File: src/rtl/uart_pkg.sv
// Shared UART constants and divisor helpers. TX/RX engines and the baud
// generator all use these, so every block agrees on oversampling and rounding.
package uart_pkg;

    localparam int DEF_OVERSAMPLE = 16;
    localparam int DEF_FRAC_W     = 4;

    // Integer clocks per oversample tick.
    function automatic longint calc_div_int(input longint clk_freq, input longint baud,
                                            input longint os);
        return clk_freq / (baud * os);
    endfunction

    // Fractional remainder of the same ratio, in 1/2^frac_w cycle units.
    function automatic longint calc_div_frac(input longint clk_freq, input longint baud,
                                             input longint os, input int frac_w);
        longint scaled;
        scaled = (clk_freq << frac_w) / (baud * os);
        return scaled % (longint'(1) << frac_w);
    endfunction

endpackage

File: src/rtl/uart_frac_baud_gen_if.sv
// Control and tick bundle between the UART register block (master) and the
// baud generator (slave).
interface uart_frac_baud_gen_if #(
    parameter int INT_W  = 16,
    parameter int FRAC_W = 4
);
    logic              en;
    logic              cfg_load;
    logic [INT_W-1:0]  cfg_div_int;
    logic [FRAC_W-1:0] cfg_div_frac;
    logic              rx_restart;
    logic              os_tick;
    logic              tx_tick;
    logic              rx_sample;

    modport master (
        output en, cfg_load, cfg_div_int, cfg_div_frac, rx_restart,
        input  os_tick, tx_tick, rx_sample
    );

    modport slave (
        input  en, cfg_load, cfg_div_int, cfg_div_frac, rx_restart,
        output os_tick, tx_tick, rx_sample
    );
endinterface

File: src/rtl/frac_tick_divider.sv
// Fractional-N base divider: period alternates between div_int and div_int+1
// so the average is div_int + div_frac/2^FRAC_W clocks.
module frac_tick_divider #(
    parameter int                INT_W    = 16,
    parameter int                FRAC_W   = 4,
    parameter logic [INT_W-1:0]  DEF_INT  = 1,
    parameter logic [FRAC_W-1:0] DEF_FRAC = '0
) (
    input  logic              clk,
    input  logic              reset,
    input  logic              en,
    input  logic              cfg_load,
    input  logic [INT_W-1:0]  cfg_div_int,
    input  logic [FRAC_W-1:0] cfg_div_frac,
    output logic              tick
);

    logic [INT_W-1:0]  div_int;
    logic [FRAC_W-1:0] div_frac;
    logic [INT_W-1:0]  cnt;
    logic [FRAC_W-1:0] acc;
    logic [INT_W-1:0]  div_eff;
    logic [FRAC_W:0]   acc_sum;
    logic [INT_W:0]    last;

    // last = value of cnt on the final cycle of the current period (P_k - 1).
    always_comb begin
        div_eff = (div_int == '0) ? INT_W'(1) : div_int;
        acc_sum = {1'b0, acc} + {1'b0, div_frac};
        last    = {1'b0, div_eff} + (INT_W+1)'(acc_sum[FRAC_W]) - (INT_W+1)'(1);
        tick    = en && !cfg_load && ({1'b0, cnt} == last);
    end

    always_ff @(posedge clk or posedge reset) begin
        if (reset) begin
            div_int  <= DEF_INT;
            div_frac <= DEF_FRAC;
            cnt      <= '0;
            acc      <= '0;
        end else begin
            if (cfg_load) begin
                div_int  <= cfg_div_int;
                div_frac <= cfg_div_frac;
            end
            if (!en || cfg_load) begin
                cnt <= '0;
                acc <= '0;
            end else if (tick) begin
                cnt <= '0;
                acc <= acc_sum[FRAC_W-1:0];
            end else begin
                cnt <= cnt + INT_W'(1);
            end
        end
    end

endmodule

File: src/rtl/uart_frac_baud_gen.sv
// UART baud generator: oversample tick, TX bit tick and a mid-bit RX sample
// strobe whose phase can be realigned on start-bit detect.
module uart_frac_baud_gen
    import uart_pkg::*;
#(
    parameter int CLK_FREQ   = 100_000_000,
    parameter int BAUD_RATE  = 9600,
    parameter int OVERSAMPLE = DEF_OVERSAMPLE,
    parameter int INT_W      = 16,
    parameter int FRAC_W     = DEF_FRAC_W
) (
    input  logic                 clk,
    input  logic                 reset,
    uart_frac_baud_gen_if.slave  bus
);

    localparam int                PH_W     = $clog2(OVERSAMPLE);
    localparam logic [PH_W-1:0]   PH_LAST  = PH_W'(OVERSAMPLE - 1);
    localparam logic [PH_W-1:0]   RX_MID   = PH_W'(OVERSAMPLE / 2 - 1);
    localparam logic [INT_W-1:0]  DEF_INT  =
        INT_W'(calc_div_int(longint'(CLK_FREQ), longint'(BAUD_RATE), longint'(OVERSAMPLE)));
    localparam logic [FRAC_W-1:0] DEF_FRAC =
        FRAC_W'(calc_div_frac(longint'(CLK_FREQ), longint'(BAUD_RATE), longint'(OVERSAMPLE), FRAC_W));

    logic            tick;
    logic [PH_W-1:0] tx_cnt;
    logic [PH_W-1:0] rx_cnt;
    logic            os_q, tx_q, rx_q;

    function automatic logic [PH_W-1:0] ph_inc(input logic [PH_W-1:0] p);
        return (p == PH_LAST) ? '0 : p + PH_W'(1);
    endfunction

    frac_tick_divider #(
        .INT_W   (INT_W),
        .FRAC_W  (FRAC_W),
        .DEF_INT (DEF_INT),
        .DEF_FRAC(DEF_FRAC)
    ) u_div (
        .clk         (clk),
        .reset       (reset),
        .en          (bus.en),
        .cfg_load    (bus.cfg_load),
        .cfg_div_int (bus.cfg_div_int),
        .cfg_div_frac(bus.cfg_div_frac),
        .tick        (tick)
    );

    always_ff @(posedge clk or posedge reset) begin
        if (reset) begin
            tx_cnt <= '0;
            rx_cnt <= '0;
            os_q   <= 1'b0;
            tx_q   <= 1'b0;
            rx_q   <= 1'b0;
        end else if (!bus.en || bus.cfg_load) begin
            tx_cnt <= '0;
            rx_cnt <= '0;
            os_q   <= 1'b0;
            tx_q   <= 1'b0;
            rx_q   <= 1'b0;
        end else begin
            os_q <= tick;
            tx_q <= tick && (tx_cnt == PH_LAST);
            if (tick)
                tx_cnt <= ph_inc(tx_cnt);
            // A restart swallows a coincident tick so the new bit starts clean.
            if (bus.rx_restart) begin
                rx_cnt <= '0;
                rx_q   <= 1'b0;
            end else begin
                rx_q <= tick && (rx_cnt == RX_MID);
                if (tick)
                    rx_cnt <= ph_inc(rx_cnt);
            end
        end
    end

    assign bus.os_tick   = os_q;
    assign bus.tx_tick   = tx_q;
    assign bus.rx_sample = rx_q;

endmodule
File: src/flat_wrapper.sv
// flat-port wrapper written by rule: the top's interface ports become plain ports
module uart_frac_baud_gen_flat import uart_pkg::*;
#(
    parameter int CLK_FREQ   = 100_000_000,
    parameter int BAUD_RATE  = 9600,
    parameter int OVERSAMPLE = DEF_OVERSAMPLE,
    parameter int INT_W      = 16,
    parameter int FRAC_W     = DEF_FRAC_W
)
  (clk, reset, bus_en, bus_cfg_load, bus_cfg_div_int, bus_cfg_div_frac, bus_rx_restart, bus_os_tick, bus_tx_tick, bus_rx_sample);
  uart_frac_baud_gen_if #(.INT_W(INT_W), .FRAC_W(FRAC_W)) bus_i ();
  input  logic clk;
  input  logic reset;
  input wire logic [$bits(bus_i.en)-1:0] bus_en;
  input wire logic [$bits(bus_i.cfg_load)-1:0] bus_cfg_load;
  input wire logic [$bits(bus_i.cfg_div_int)-1:0] bus_cfg_div_int;
  input wire logic [$bits(bus_i.cfg_div_frac)-1:0] bus_cfg_div_frac;
  input wire logic [$bits(bus_i.rx_restart)-1:0] bus_rx_restart;
  output wire logic [$bits(bus_i.os_tick)-1:0] bus_os_tick;
  output wire logic [$bits(bus_i.tx_tick)-1:0] bus_tx_tick;
  output wire logic [$bits(bus_i.rx_sample)-1:0] bus_rx_sample;
  assign bus_i.en = bus_en;
  assign bus_i.cfg_load = bus_cfg_load;
  assign bus_i.cfg_div_int = bus_cfg_div_int;
  assign bus_i.cfg_div_frac = bus_cfg_div_frac;
  assign bus_i.rx_restart = bus_rx_restart;
  assign bus_os_tick = bus_i.os_tick;
  assign bus_tx_tick = bus_i.tx_tick;
  assign bus_rx_sample = bus_i.rx_sample;
  uart_frac_baud_gen #(.CLK_FREQ(CLK_FREQ), .BAUD_RATE(BAUD_RATE), .OVERSAMPLE(OVERSAMPLE), .INT_W(INT_W), .FRAC_W(FRAC_W)) u_core (.clk(clk), .reset(reset), .bus(bus_i));
endmodule
File: config.mk
export PLATFORM = asap7
export DESIGN_NAME = uart_frac_baud_gen_flat
export DESIGN_NICKNAME = d
export VERILOG_FILES = /design/src/rtl/uart_pkg.sv /design/src/rtl/uart_frac_baud_gen_if.sv /design/src/rtl/frac_tick_divider.sv /design/src/rtl/uart_frac_baud_gen.sv /design/src/flat_wrapper.sv
export SDC_FILE = /design/constraint.sdc
export NUM_CORES = 1
export LEC_CHECK = 0
export BUFFER_PORTS_ARGS = -buffer_cell BUFx2_ASAP7_75t_R
export CAP_MARGIN = 10
export CORE_ASPECT_RATIO = 1.5
export CORE_MARGIN = 2
export CORE_UTILIZATION = 55
export CORNER = WC
export DETAILED_ROUTE_END_ITERATION = 6
export GPL_TIMING_DRIVEN = 1
export HOLD_SLACK_MARGIN = 15.0
export PLACE_DENSITY_LB_ADDON = 0.12
export SETUP_SLACK_MARGIN = 50.0
export SYNTH_ARGS = -nofsm -noshare
export SYNTH_HDL_FRONTEND = slang
export SYNTH_SLANG_ARGS = --single-unit
File: constraint.sdc
# times in ps, capacitances in fF
create_clock -name clk -period 695 [get_ports clk]
set_clock_uncertainty 5 [all_clocks]
set_input_delay 0 -clock clk [delete_from_list [all_inputs] [get_ports clk]]
set_output_delay 0 -clock clk [all_outputs]
set_load 10 [all_outputs]
==> impl_metrics.ini <==
[setup_path]
critPathLaunchType = flop
path_delay_family = compound AO/OA/AOI/OAI gates
path_buf_inv = 3
endpoint_kind = flop
crit_top_cell = OA21x2
critPathSlowestCell = DFFASRHQNx1
path_cells = OR2x2 -> FAx1 -> INVx1 -> MAJx2 -> OA21x2 -> OA21x2 -> AO221x1 -> AOI211x1 -> BUFx3 -> BUFx6f -> AND3x4 -> AND3x2
crit_path_max_fanout = 7
crit_path_max_incr_delay_ps = 102
cp.required_ps = 749
cp_data_arrival_time_ps = 703
worstSetupPathType = flop to flop

[yosys]
synth.area.top_cells = DFFASRHQNx1, NAND2x1, OA21x2, AO31x2, XOR2x2
yosys.area.top_type = DFFASRHQNx1
synth.cell_area_sq_um = 49.8
postSynthAreaPerCell_sq_um = 0.152
syn_inst = 328
seq_area_frac_synth_pct = 38.8
ys_ff_latch = 51
synth_cell_types = 40
yosysTopAreaCellShare_pct = 38.8
synthFlopType = DFFASRHQNx1
async_flop_share_pct = 100
yosysWarnings = 1

[cells_and_area]
num-fill-cells = 437
mostFrequentLayoutCell = BUFx2
final_cells = 616
drive_gt1_share_pct = 50.6
layout_common_cells = BUFx2, DFFASRHQNx1, TIEHIx1
final_nets = 558
antenna_cells = 0
postLayoutCoreUtil_pct = 75.5
syn_to_final_growth_pct = 31.9

[global_routing]
grt_pass1_wl_mm = 1.73
grt_pass1_vias = 3724
grt_usage_pct = 7.09
gr-total-overflow = 0
grt_max_degree = 29

[routing]
ant_nets = 0
first_pass_iters = 4
wire_per_inst_um = 1.76
wl_m4_um = 69
num_vias = 3985
drc_errors = 0
m2_length_um = 337
wl_m3_um = 637
wl_mm = 1.09
drtIter0Drc = 106
vias_per_cell = 6.47

[floorplanning]
die_area_sq_um = 184
start_util_pct = 57.2
die_w_um = 11.8
core_sq_um = 87.0
ios = 28
fp-row-count = 42
fp.dieH_um = 15.7

[clock_tree]
cts.sinks = 51
h-tree-depth = 2
cts_buffers = 5
cts.clk_slew.worst_paths_ps = 44
clk_latency_ps = 86
root_buffer = BUFx4
cts_tree = done
clock_path_buffers = 2

[sta]
rsz0062_at_grt = yes
slew_viol_final = 0
max_slew_margin_pct = 40.2
finalCriticalPeriod_ps = 649
fin_crit_sh_pct = 93.4
hold_viol = 0
setup_viol = 0
fmax_ghz = 1.54
max_slew.worst_pin.slew_ps = 191

[placed_design]
dpl.hpwl_um = 722
place_congestion = 0.577
port_buffers = 27
place_inst = 494

[pwr]
power_leakage_nw = 664
power.total_mw = 0.124
power_density_nw_per_um2 = 1900
irDropWorstVdd_uv = 1200

[hold_path]
hp-class = input pin to flop

[outcome]
status = completed

[run]
cap_violations = 0
power breakdown:
group	switching, mW	internal (mW)
sequential	0.00217	0.0476
combinational	0.0173	0.0192
clock	0.0216	0.0158
cell families (layout without fill, tap and decap cells):
family / after synthesis / count (layout) / synth area share, %
adder cells (fa/ha/maj): 4 / 4 / 1.35
AND/OR/NAND/NOR: 117 / 117 / 22.6
buffers and inverters: 48 / 202 / 6.88
AO/OA/AOI/OAI: 77 / 77 / 20.5
other: 1 / 51 / 0.0879
flip-flops: 51 / 51 / 38.8
XOR/XNOR: 30 / 30 / 9.67
synth_stat cells (all sizes together) (4+ instances only):
cell type  count
DFFASRHQN     51
AND4          21
AO31          11
NOR2           4
INV           28
OA21          27
BUF           20
OAI21         10
OR3           12
OA211          5
OR2            7
AND3          23
AO21           8
OR4            9
NAND2         34
XOR2          16
XNOR2         14
final timing paths:
check                                               end  slack (ps)                      from  cells after the start
worst max-delay path                 u_core.bus.tx_tick          46  u_core.u_div.div_frac[0]                     12
worst min-delay path            u_core.u_div.div_int[0]          18        bus_cfg_div_int[0]                      5
worst max register to register       u_core.bus.tx_tick          46  u_core.u_div.div_frac[0]                     12
worst min register to register       u_core.bus.tx_tick         101          u_core.tx_cnt[3]                      2
max in group asynchronous       u_core.u_div.div_int[0]         480                     reset                      8
min in group asynchronous       u_core.u_div.div_int[9]          41                     reset                      7
what timing repair did:
action	4_1_cts	5_1_grt
setup buffers	6	14
setup endpoints to repair	31	30
cloned	1	1
gates resized for setup	8	5
pin swaps	2	12
hold endpoints to repair	77	0
hold buffers	92	0
tightest hold or removal path: stages:
cell and delay (ps):
BUFx2 23, BUFx2 26, BUFx2 26, OA21x2 34, BUFx2 26
cell type report:
type                    count  area, sq um  area share (%)
clock inverters             1        0.102           0.155
well taps                  84         2.45            3.73
clock buffers               7        0.758            1.16
flip-flops and latches     51         19.3            29.5
tie cells                  51         2.23            3.40
inverters                  28         1.25            1.91
multi-input cells         228         27.0            41.1
repair buffers            166         12.5            19.1
sequential cells by signal, indices dropped and copies added (netlist names):
| signal | count |
|---|---|
| u_core.u_div.acc | 4 |
| u_core.u_div.div_frac | 4 |
| u_core.bus.os_tick | 1 |
| u_core.rx_cnt | 4 |
| u_core.bus.tx_tick | 1 |
| u_core.tx_cnt | 4 |
| u_core.u_div.cnt | 16 |
| u_core.u_div.div_int | 16 |
| u_core.bus.rx_sample | 1 |
layer usage:
| metal | global-route usage, % | share of wire [%] |
|---|---|---|
| M7 | 0 | 0 |
| M6 | 0 | 0 |
| M5 | 2.27 | 3.7 |
| M4 | 1.29 | 6.4 |
| M3 | 17.5 | 59 |
| M2 | 12.7 | 31 |
metrics by stage:
stage	hold slack (ps)	area, sq um	TNS (ps)	setup WS [ps]
final	17.6	65.6	0	45.7
after global routing	15.3	65.6	0	29.4
after CTS	15.1	64.3	0	47.4
after detailed placement	16.7	56.0	-0.556	-0.556
after global placement	18.1	56.0	0	11.5
after floorplan	-13.4	52.0	-15.4	-6.92
No activity file was read; power rests on OpenSTA's default activity.
